<file path="config.mk">
export PLATFORM = asap7
export DESIGN_NAME = rx_demux_lane_sched
export DESIGN_NICKNAME = d
export VERILOG_FILES = /design/src/rtl/rx_demux_lane_sched_pkg.sv /design/src/rtl/rx_demux_lane_sched_out_reg.sv /design/src/rtl/rx_demux_lane_sched.sv
export SDC_FILE = /design/constraint.sdc
export NUM_CORES = 1
export LEC_CHECK = 0
export ABC_AREA = 1
export BUFFER_PORTS_ARGS = -buffer_cell BUFx2_ASAP7_75t_R
export CAP_MARGIN = 15
export CORE_MARGIN = 1
export CORE_UTILIZATION = 50
export CORNER = TC
export CTS_CLUSTER_DIAMETER = 25
export DETAILED_ROUTE_END_ITERATION = 8
export GPL_TIMING_DRIVEN = 0
export PLACE_DENSITY = 0.74
export SYNTH_ARGS = -nofsm -noshare
export SYNTH_HDL_FRONTEND = slang
export SYNTH_SLANG_ARGS = --single-unit
</file>
<file path="constraint.sdc">
# times in ps, capacitances in fF
create_clock -name clk_2f -period 312 [get_ports clk_2f]
set_input_delay 15.6 -clock clk_2f [delete_from_list [all_inputs] [get_ports clk_2f]]
set_output_delay 15.6 -clock clk_2f [all_outputs]
set_load 3 [all_outputs]
</file>
<file path="src/rtl/rx_demux_lane_sched_pkg.sv">
// rx_demux_lane_sched_pkg: shared state encoding and lane identifiers for the Rx 1:2 demux scheduler
package rx_demux_lane_sched_pkg;
  typedef enum logic [1:0] {ST_IDLE = 2'd0, ST_RUN = 2'd1, ST_STALL = 2'd2} state_e;
  localparam logic LANE0 = 1'b0;
  localparam logic LANE1 = 1'b1;
endpackage

</file>
<file path="src/rtl/rx_demux_lane_sched_out_reg.sv">
// rx_demux_lane_sched_out_reg: per-lane output byte register, one-cycle valid pulse and wrapping byte counter
module rx_demux_lane_sched_out_reg #(
  parameter int DATA_W = 8,
  parameter int CNT_W  = 16
) (
  input  logic              clk_2f,
  input  logic              reset,
  input  logic              load,
  input  logic [DATA_W-1:0] data,
  output logic              valid_out,
  output logic [DATA_W-1:0] data_out,
  output logic [CNT_W-1:0]  cnt
);
  logic [DATA_W-1:0] data_q, data_d;
  logic [CNT_W-1:0]  cnt_q, cnt_d;
  logic              valid_q, valid_d;
  always_comb begin
    data_d  = load ? data : data_q;
    cnt_d   = cnt_q + CNT_W'(load);
    valid_d = load;
  end
  always_ff @(posedge clk_2f) begin
    if (reset) begin
      data_q  <= '0;
      cnt_q   <= '0;
      valid_q <= 1'b0;
    end else begin
      data_q  <= data_d;
      cnt_q   <= cnt_d;
      valid_q <= valid_d;
    end
  end
  assign valid_out = valid_q;
  assign data_out  = data_q;
  assign cnt       = cnt_q;
endmodule

</file>
<file path="src/rtl/rx_demux_lane_sched.sv">
// rx_demux_lane_sched: steers a byte stream to two lanes in strict alternation with per-lane backpressure
module rx_demux_lane_sched
  import rx_demux_lane_sched_pkg::*;
#(
  parameter int DATA_W       = 8,
  parameter int IDLE_TIMEOUT = 4,
  parameter int CNT_W        = 16
) (
  input  logic              clk_2f,
  input  logic              reset,
  input  logic              valid,
  input  logic [DATA_W-1:0] data_in,
  output logic              in_ready,
  input  logic              ready0,
  input  logic              ready1,
  output logic              validout0,
  output logic              validout1,
  output logic [DATA_W-1:0] dataout0,
  output logic [DATA_W-1:0] dataout1,
  output logic              lane_sel,
  output logic              busy,
  output logic              overflow_err,
  output logic [CNT_W-1:0]  cnt0,
  output logic [CNT_W-1:0]  cnt1
);
  localparam int IW = $clog2(IDLE_TIMEOUT + 1);
  state_e            state_q, state_d;
  logic              lane_sel_q, lane_sel_d;
  logic [DATA_W-1:0] hold_q, hold_d;
  logic [IW-1:0]     idle_q, idle_d;
  logic              ovf_q, ovf_d;
  logic              stall, rdy, go, ld0, ld1;
  logic [DATA_W-1:0] ld_data;
  always_comb begin
    stall      = state_q == ST_STALL;
    rdy        = lane_sel_q ? ready1 : ready0;
    go         = rdy && (stall || valid);
    ld_data    = stall ? hold_q : data_in;
    ld0        = go && lane_sel_q == LANE0;
    ld1        = go && lane_sel_q == LANE1;
    ovf_d      = ovf_q || (valid && stall);
    hold_d     = (!stall && valid && !rdy) ? data_in : hold_q;
    lane_sel_d = go ? ~lane_sel_q : lane_sel_q;
    state_d    = go ? ST_RUN : (!stall && valid) ? ST_STALL : state_q;
    idle_d     = (state_q == ST_RUN && !valid) ? idle_q + IW'(1) : '0;
    // Timeout only fires on a valid-low cycle, so a coincident valid always wins
    if (idle_d == IW'(IDLE_TIMEOUT)) begin
      state_d    = ST_IDLE;
      lane_sel_d = LANE0;
      idle_d     = '0;
    end
  end
  always_ff @(posedge clk_2f) begin
    if (reset) begin
      state_q    <= ST_IDLE;
      lane_sel_q <= LANE0;
      hold_q     <= '0;
      idle_q     <= '0;
      ovf_q      <= 1'b0;
    end else begin
      state_q    <= state_d;
      lane_sel_q <= lane_sel_d;
      hold_q     <= hold_d;
      idle_q     <= idle_d;
      ovf_q      <= ovf_d;
    end
  end
  rx_demux_lane_sched_out_reg #(.DATA_W(DATA_W), .CNT_W(CNT_W)) u_lane0 (
    .clk_2f(clk_2f), .reset(reset), .load(ld0), .data(ld_data),
    .valid_out(validout0), .data_out(dataout0), .cnt(cnt0)
  );
  rx_demux_lane_sched_out_reg #(.DATA_W(DATA_W), .CNT_W(CNT_W)) u_lane1 (
    .clk_2f(clk_2f), .reset(reset), .load(ld1), .data(ld_data),
    .valid_out(validout1), .data_out(dataout1), .cnt(cnt1)
  );
  assign in_ready     = !stall;
  assign busy         = state_q != ST_IDLE;
  assign lane_sel     = lane_sel_q;
  assign overflow_err = ovf_q;
endmodule

</file>
==> results by group, run 1 <==
Timing
  • Tmin final: roughly 290 ps
  • Final setup violation count: 0
  • Skew final: 5.57 ps
  • Slew HR: 76.2%
  • Tcrit/Tclk final: 93.1%
  • TNS Setup: 0 ps
  • Worst-Margin Slew: ~76 ps
  • RSZ-0062 raised after global routing: false
  • Fmax: 3440 MHz
  • Final hold violations: 0
  • Slew Viols, Final: 0

Drt
  • Iteration-0 DRC Markers: 65
  • Vias per cell: 6.01
  • Drt total wl: 877 um
  • Antenna Nets Post-Route: 0
  • Routed WL per cell: roughly 1.5 um
  • TritonRoute pass-1 iters: 4
  • DRC viols: 0
  • Via count: 3,451

Yosys
  • Synthesized flop and latch total: 65
  • Post-synth top area share: between 30% and 40%
  • Synthesized net count: roughly 410
  • Syn avg cell area: 0.123 um^2
  • Synthesized instance count: 399
  • Area contributors post-synth: DFFHQNx1 39%, NOR2x1 9.4%, OA21x2 8.1%, INVx1 6.8%, NAND3x1 6.5%
  • Top FF cell, synth: DFFHQNx1
  • Netlist Area Pre-Place: a little under 50 um^2
  • Unique cell type count in the Yosys netlist: 27
  • Seq/Total Area, Yosys: about 39%
  • Biggest area consumer among synthesized cells: DFFHQNx1
  • Synthesis warning total: 1
  • Async set or reset register ratio after synthesis: 0%

Global route
  • GR peak layer: M2
  • M3 usage: between 15 and 20%
  • M2 Track Usage GR: between 10% and 20%
  • Largest net degree at the start of global routing: 14
  • First-pass GRT wire length: about 1400 um
  • Vias in the first global route: roughly 3,400
  • Global-route usage over all layers: 7.89%
  • GR Layer Usage M4: slightly above 3%
  • Grt ovf: 0

Run status
  • Status: finished, final reports clean

Placement
  • RePlAce Congestion: about 0.52
  • Post-DP HPWL: approximately 690 um
  • I/O Buffers: between 60 and 70

Power and ir drop
  • Pwr/cell area: just over 9000 mW/mm^2
  • Worst VDD drop: 0.00333 V
  • Leakage power: around 53 nW
  • Total power: 0.000545 W

Final layout
  • Final nets: 510
  • Commonest non-fill, non-tap cells in the layout: 105 x BUFx2, 77 x INVx1, 65 x DFFHQNx1
  • Commonest non-fill, non-tap cell in the layout: BUFx2
  • Share of post-route cells with drive strength above 1: a little under two fifths
  • Antenna cells: 0
  • Core Util, Final: around 62%
  • Area Growth Syn to Fin: 21.3%

Clocking
  • CTS Buf Count: 9
  • CTS max path bufs: 2
  • Clock Latency Late Sink: around 65 ps
  • Setup bufs post-CTS: 0
  • Number of gates resized after cts: 0
  • H-tree Lvls: 3
  • Clock Tree Root: BUFx2
  • Worst-path clk slew: around 38 ps
  • Clock sinks: 65
  • CTS tree: done

Die
  • Placement Rows: 36
  • Top Ports: 67
  • Die ar.: between 100 and 150 um^2
  • Core outline area: ~96 um^2
  • Initial Util: just over 50%
  • Die H: roughly 12 um
  • Die width: ~12 um

Critical path
  • CP arrival: 343 ps
  • Critical Path End Type: register
  • Setup CP Type: reg2reg
  • CP Launch Type: register
  • CP Max Fanout: 10
  • Endpoint required time on the critical path: 365 ps

Worst hold path
  • HP Class: in2reg

Flow run
  • Max capacitance violation total: 0
==> power by group <==
part           switching (W)  leakage [nW]  internal [W]  total [W]
clock network       0.000104          2.66      0.000102   0.000206
logic              0.0000419          35.9     0.0000359  0.0000778
registers         0.00000473          14.4      0.000257   0.000261
total               0.000151          52.9      0.000394   0.000545
==> cells in the mapped netlist (4+ instances only) <==
master / count
INVx1: 77
DFFHQNx1: 65
NOR2x1: 53
OA21x2: 39
AO21x1: 29
NAND3x1: 20
NAND2x1: 18
AND2x2: 17
AND3x1: 14
AOI21x1: 14
OAI21x1: 14
BUFx2: 9
NAND2x2: 5
NOR2x2: 4
==> critical path: stages, from the launching register on <==
cell and delay [ps]:
DFFHQNx1 81, INVx4 16, AOI21x1 37, NOR2x2 40, NAND3x2 34, NOR2x2 23
NAND2x1 15, AND3x2 28
==> path summary, 6_finish.rpt <==
check | start | to | slack, ps | cells after the start
setup reg to reg | state_q[1] | u_lane1.cnt[11] | 21 | 7
hold reg to reg | u_lane0.cnt[9] | u_lane0.cnt[9] | 56 | 1
hold / removal | ready1 | u_lane1.valid_out | 6 | 4
setup / recovery | state_q[1] | u_lane1.cnt[11] | 21 | 7
==> registers in the layout, summed over array words and instances (netlist names) <==
register,count
hold_q,8
idle_q,3
lane_sel,1
overflow_err,1
state_q,2
u_lane0.cnt,16
u_lane0.data_out,8
u_lane0.valid_out,1
u_lane1.cnt,16
u_lane1.data_out,8
u_lane1.valid_out,1
==> layer usage <==
layer  vias to the layer above  routed length, um
M4                          38                 82
M3                         147                409
M2                        1823                354
M6                           0                  0
M7                           -                  0
M5                           0                 30
M1                        1443                  -
==> through the flow <==
| step | cells | cell area (um^2) | worst slack [ps] | hold WS, ps |
|---|---|---|---|---|
| floorplan | 399 | 49.2 | 45.2 | 33.6 |
| CTS | 573 | 59.6 | 20.9 | 0.285 |
| global route | 574 | 59.7 | 11.2 | 3.72 |
| finish | 574 | 59.7 | 21.4 | 6.47 |
| global placement | 536 | 56.0 | 27.6 | 51.1 |
| detailed placement | 536 | 56.0 | 22.8 | 51.2 |
==> final cells by class <==
| cell class | instances | area [um^2] |
|---|---|---|
| inverters | 81 | 3.63 |
| repair buffers | 87 | 6.34 |
| well taps | 72 | 2.10 |
| clock inverters | 5 | 0.496 |
| clock buffers | 11 | 1.53 |
| plain buffers | 12 | 1.09 |
| fillers | 526 | 36.4 |
| multi-input cells | 241 | 25.5 |
| flip-flops and latches | 65 | 19.0 |
==> cell families after synthesis <==
family	count (synthesis)	share of synthesized area [%]
buf+inv	93	9.60
flops	65	38.5
compound gates	97	20.1
xor+xnor	2	0.682
simple gates	142	31.1
==> timing repair <==
action,in CTS,in global routing
hold buffers,21,1
setup endpoints to repair,0,0
endpoints found under the hold margin,18,1
Note: power is estimated with default switching activity, not from simulation.
==> run 2, diff against run 1 <==
==> constraint.sdc (replaced) <==
# times in ps, capacitances in fF
create_clock -name clk_2f -period 324 [get_ports clk_2f]
set_input_delay 16.2 -clock clk_2f [delete_from_list [all_inputs] [get_ports clk_2f]]
set_output_delay 16.2 -clock clk_2f [all_outputs]
set_load 3 [all_outputs]
==> results by group, run 2 (synthesis gave the netlist of run 1 again) <==
Power and ir drop
  • Leakage power: around 53 nW
  • Total power: about 0.00053 W
  • Switching share of total power: between 20% and 30%
  • Worst VDD drop: between 0.003 and 0.004 V
  • Power share of the clock group: 37.9%
  • Combinational Power Share: 14.2%
  • Net switching power: roughly 0.00015 W
  • Register share of total power: between 40% and 50%
  • Pwr/cell area: around 9000 mW/mm^2
  • Int Pwr: 0.000380 W

Critical path
  • CP arrival: approximately 340 ps
  • Setup CP Type: reg2reg
  • CP dominant cell by count: NOR2x2
  • CP Launch Type: register
  • Crit path largest cell delay: around 80 ps
  • CP Max Fanout: 10
  • Critical Path Slowest Stage Cell: DFFHQNx1
  • Critical Path End Type: register
  • Worst r2r path cells: 7
  • Critical path depth: 7
  • CP Cell Sequence: INVx4 > AOI21x1 > NOR2x2 > NAND3x2 > NOR2x2 > NAND2x1 > AND3x2
  • Worst Path Buf+Inv: 1
  • Crit path max-delay family: simple AND/OR/NAND/NOR gates
  • Endpoint required time on the critical path: approximately 380 ps

Global route
  • Global-route usage over all layers: slightly below 8%
  • Grt ovf: 0
  • GR peak layer: M2
  • M2 Track Usage GR: between 10% and 20%
  • M3 usage: around 15%
  • GR Layer Usage M4: 3.07%
  • Largest net degree at the start of global routing: 14
  • First-pass GRT wire length: 1430 um
  • Vias in the first global route: approximately 3,300

Timing
  • RSZ-0062 raised after global routing: false
  • TNS Setup: 0 ps
  • Worst-Margin Slew: between 70 and 80 ps
  • Final hold violations: 0
  • Slew HR: 76.7%
  • Fmax: 3440 MHz
  • Slew Viols, Final: 0
  • Setup WS post-layout: about 33 ps
  • Hold Worst Slack: between 7 and 8 ps
  • Skew final: between 5 and 6 ps
  • Tmin final: 291 ps
  • Final setup violation count: 0
  • Tcrit/Tclk final: roughly nine tenths

Clocking
  • CTS max path bufs: 2
  • Clock Tree Root: BUFx2
  • Number of gates resized after cts: 0
  • CTS Buf Count: 9
  • H-tree Lvls: 3
  • CTS tree: done
  • Setup bufs post-CTS: 0
  • Worst-path clk slew: approximately 38 ps
  • Clock Latency Late Sink: about 65 ps
  • Clock sinks: 65
  • CTS Hold Bufs: 16

Placement
  • RePlAce Congestion: between 0.5 and 0.6
  • Post-place setup slack: between 30 and 40 ps
  • I/O Buffers: 65
  • Post-DP HPWL: 688 um

Drt
  • Via count: 3,468
  • DRC viols: 0
  • Drt total wl: 876 um
  • Routed WL per cell: 1.53 um
  • Vias per cell: about 6.0
  • TritonRoute pass-1 iters: 2
  • Iteration-0 DRC Markers: 70
  • Antenna Nets Post-Route: 0

Die
  • Top Ports: 67
  • Initial Util: approximately half
  • Placement Rows: 36
  • Die width: 11.9 um
  • Die H: 11.9 um
  • Core outline area: roughly 96 um^2
  • Die ar.: between 100 and 150 um^2

Run status
  • Status: finished, final reports clean

Flow run
  • Max capacitance violation total: 0

Final layout
  • Antenna cells: 0
  • Area Growth Syn to Fin: 21.3%
  • Commonest non-fill, non-tap cell in the layout: BUFx2
  • Final nets: approximately 500
  • Core Util, Final: roughly 62%
  • Commonest non-fill, non-tap cells in the layout: 105 x BUFx2, 77 x INVx1, 65 x DFFHQNx1
  • Share of post-route cells with drive strength above 1: a little under two fifths

Worst hold path
  • HP Class: in2reg
  • Hold depth: 4
[run 2: cell counts in the layout (fill, tap and decap cells not counted)]
Identical to the previous run, type by type.
[run 2: final cells by class]
cell class | count | area (um^2)
Sequential cell | 65 | 19.0
Tap cell | 72 | 2.10
Buffer | 12 | 1.09
Timing Repair Buffer | 87 | 6.34
Clock buffer | 11 | 1.53
Inverter | 81 | 3.63
Clock inverter | 5 | 0.496
Fill cell | 521 | 36.4
Multi-Input combinational cell | 241 | 25.5
[run 2: path summary, 6_finish.rpt]
kind	end	startpoint	slack, ps
max	u_lane1.cnt[11]	state_q[1]	33
max reg2reg	u_lane1.cnt[11]	state_q[1]	33
min	u_lane1.valid_out	ready1	7
min reg2reg	u_lane0.cnt[9]	u_lane0.cnt[9]	56
[run 2: worst register-to-register path: cells and delay by family (launching register included)]
family / cells / stage delay [ps]
and+or+nand+nor: 5 / 144
buffers and inverters: 1 / 17
AOI/OAI and AO/OA: 1 / 38
DFF: 1 / 81
[run 2: power by group through the flow]
stage	logic, W	clock network, W	registers (W)
finish	0.0000748	0.000199	0.000252
global route	0.0000785	0.000208	0.000252
CTS	0.0000742	0.000201	0.000252
detailed placement	0.0000707	0	0.000263
global placement	0.0000703	0	0.000262
floorplan	0.0000555	0	0.000262
[run 2: layer usage]
layer  up-vias  share of wire, %  routed length (um)
M4          39               8.8                  77
M3         151                46                 407
M5           0               3.4                  30
M6           0                 0                   0
M7           -                 0                   0
M2        1835                41                 360
M1        1443                 -                   -
[run 2: metrics by stage]
step           instance area [um^2]  std cells
2_1_floorplan                  49.2        399
3_3_place_gp                   56.0        536
3_5_place_dp                   56.0        536
4_1_cts                        59.2        568
5_1_grt                        59.7        574
6_report                       59.7        574
==> run 3, diff against run 2 <==
--- a/config.mk
+++ b/config.mk
@@ -6,7 +6,7 @@
 export NUM_CORES = 1
 export LEC_CHECK = 0
 export ABC_AREA = 1
-export BUFFER_PORTS_ARGS = -buffer_cell BUFx2_ASAP7_75t_R
+export BUFFER_PORTS_ARGS = -buffer_cell BUFx3_ASAP7_75t_R
 export CAP_MARGIN = 15
 export CORE_MARGIN = 1
 export CORE_UTILIZATION = 50
==> results by group, run 3 (synthesis gave the netlist of run 1 again) <==
Timing
  • Final hold violations: 0
  • RSZ-0062 raised after global routing: false
  • Tcrit/Tclk final: 90.3%
  • Slew Viols, Final: 0
  • TNS Setup: 0 ps
  • Tmin final: 292 ps
  • Slew HR: about three quarters
  • Fmax: around 3400 MHz
  • Skew final: 6.53 ps
  • Hold Worst Slack: roughly 6.4 ps
  • Final setup violation count: 0
  • Worst-Margin Slew: a little under 80 ps

Critical path
  • CP Max Fanout: 10
  • Critical Path End Type: register
  • Endpoint required time on the critical path: 376 ps
  • CP Launch Type: register
  • Source of the critical timing path: state_q[1]
  • Register-to-register setup slack: 32 ps
  • Worst Setup EP: u_lane1.cnt[11]
  • R2r startpoint: state_q[1]
  • Worst r2r path cells: 7
  • CP arrival: 345 ps
  • Reg-to-reg endpoint: u_lane1.cnt[11]
  • Setup CP Type: reg2reg

Final layout
  • Antenna cells: 0
  • Commonest non-fill, non-tap cell in the layout: INVx1
  • Share of post-route cells with drive strength above 1: between 30% and 40%
  • Commonest non-fill, non-tap cells in the layout: 77 x INVx1, 65 x DFFHQNx1, 65 x BUFx3
  • Final nets: 510
  • Fin area: 60.3 um^2
  • Area Growth Syn to Fin: 22.6%

Power and ir drop
  • Pwr/cell area: between 8000 and 9000 mW/mm^2
  • Total power: about 0.00050 W
  • Worst VDD drop: 0.00287 V
  • Leakage power: between 50 and 60 nW

Die
  • Die width: between 10 and 15 um
  • Top Ports: between 60 and 70
  • Die H: roughly 12 um
  • Core outline area: about 96 um^2
  • Die ar.: around 140 um^2
  • Placement Rows: 36
  • Initial Util: between 50% and 60%

Run status
  • Status: finished, final reports clean

Drt
  • DRC viols: 0
  • Routed WL per cell: 1.55 um
  • TritonRoute pass-1 iters: 2
  • Drt total wl: roughly 900 um
  • Vias per cell: 6.10
  • Via count: about 3,500
  • Antenna Nets Post-Route: 0
  • Iteration-0 DRC Markers: 42

Clocking
  • Clock sinks: between 60 and 70
  • Clock Latency Late Sink: 65 ps
  • Clock Tree Root: BUFx2
  • CTS max path bufs: 2
  • CTS Buf Count: 9
  • CTS tree: done
  • Worst-path clk slew: 36 ps
  • H-tree Lvls: 3

Flow run
  • Max capacitance violation total: 0

Global route
  • Grt ovf: 0
  • GR Layer Usage M4: under 10%
  • Global-route usage over all layers: slightly below 8%
  • Largest net degree at the start of global routing: 12
  • M2 Track Usage GR: between 10% and 20%
  • GR peak layer: M2
  • M3 usage: approximately 15%
  • Vias in the first global route: ~3,400
  • First-pass GRT wire length: 1430 um

Placement
  • Post-DP HPWL: 694 um
  • RePlAce Congestion: approximately 0.5
  • I/O Buffers: between 60 and 70
  • Cell Area, Placed: ~57 um^2

Worst hold path
  • HP Class: in2reg
-- run 3: cell count changes in the layout (fill, tap and decap cells not counted), sizes merged --
cell,before,now
INV,86,84
BUF,110,112
-- run 3: stage by stage --
| stage | setup WS (ps) | std cells | utilization [%] |
|---|---|---|---|
| after detailed placement | 35.1 | 536 | 59.3 |
| after floorplan | 57.2 | 399 | - |
| after global placement | 39.0 | 536 | 59.3 |
| after CTS | 32.3 | 566 | 62.2 |
| after global routing | 21.3 | 574 | 62.8 |
| final | 31.6 | 574 | 62.8 |
-- run 3: cell type report --
type / count / area [um^2]
fill: 537 / 35.8
buffer: 12 / 1.09
clock buffer: 13 / 1.49
multi-input combinational: 241 / 25.5
clock inverter: 3 / 0.219
timing repair buffer: 87 / 7.29
inverter: 81 / 3.63
tap: 72 / 2.10
sequential: 65 / 19.0
-- run 3: where the power goes --
group	total, W	switching, W	leakage, nW	internal (W)
sequential	0.000252	0.00000456	14.4	0.000247
combinational	0.0000784	0.0000406	39.6	0.0000378
clock	0.000173	0.0000896	2.07	0.0000834
-- run 3: critical path: stages (launching register included) --
cell and delay, ps:
DFFHQNx1 80, INVx4 16, AOI21x1 38, NOR2x2 40
NAND3x2 34, NOR2x2 23, NAND2x1 16, AND3x2 29
-- run 3: metal layers --
metal | share of wire (%) | up-vias | wire length [um]
M6 | 0 | 0 | 0
M2 | 41 | 1863 | 362
M3 | 47 | 156 | 418
M7 | 0 | - | 0
M4 | 9.1 | 39 | 81
M1 | - | 1442 | -
M5 | 3.0 | 0 | 27
-- run 3: how the worst min path moves through the flow --
stage,start,to,depth (start not counted)
floorplan,valid,state_q[0],2
global placement,reset,u_lane1.cnt[9],3
detailed placement,reset,u_lane1.cnt[9],3
CTS,data_in[6],hold_q[6],4
global route,ready1,u_lane1.valid_out,4
finish,ready1,u_lane1.valid_out,4
-- run 3: timing repair --
action | CTS | global route
hold buffers | 14 | 8
endpoints found under the hold margin | 16 | 8
setup buffers | 0 | 0
resized for setup | 0 | 0
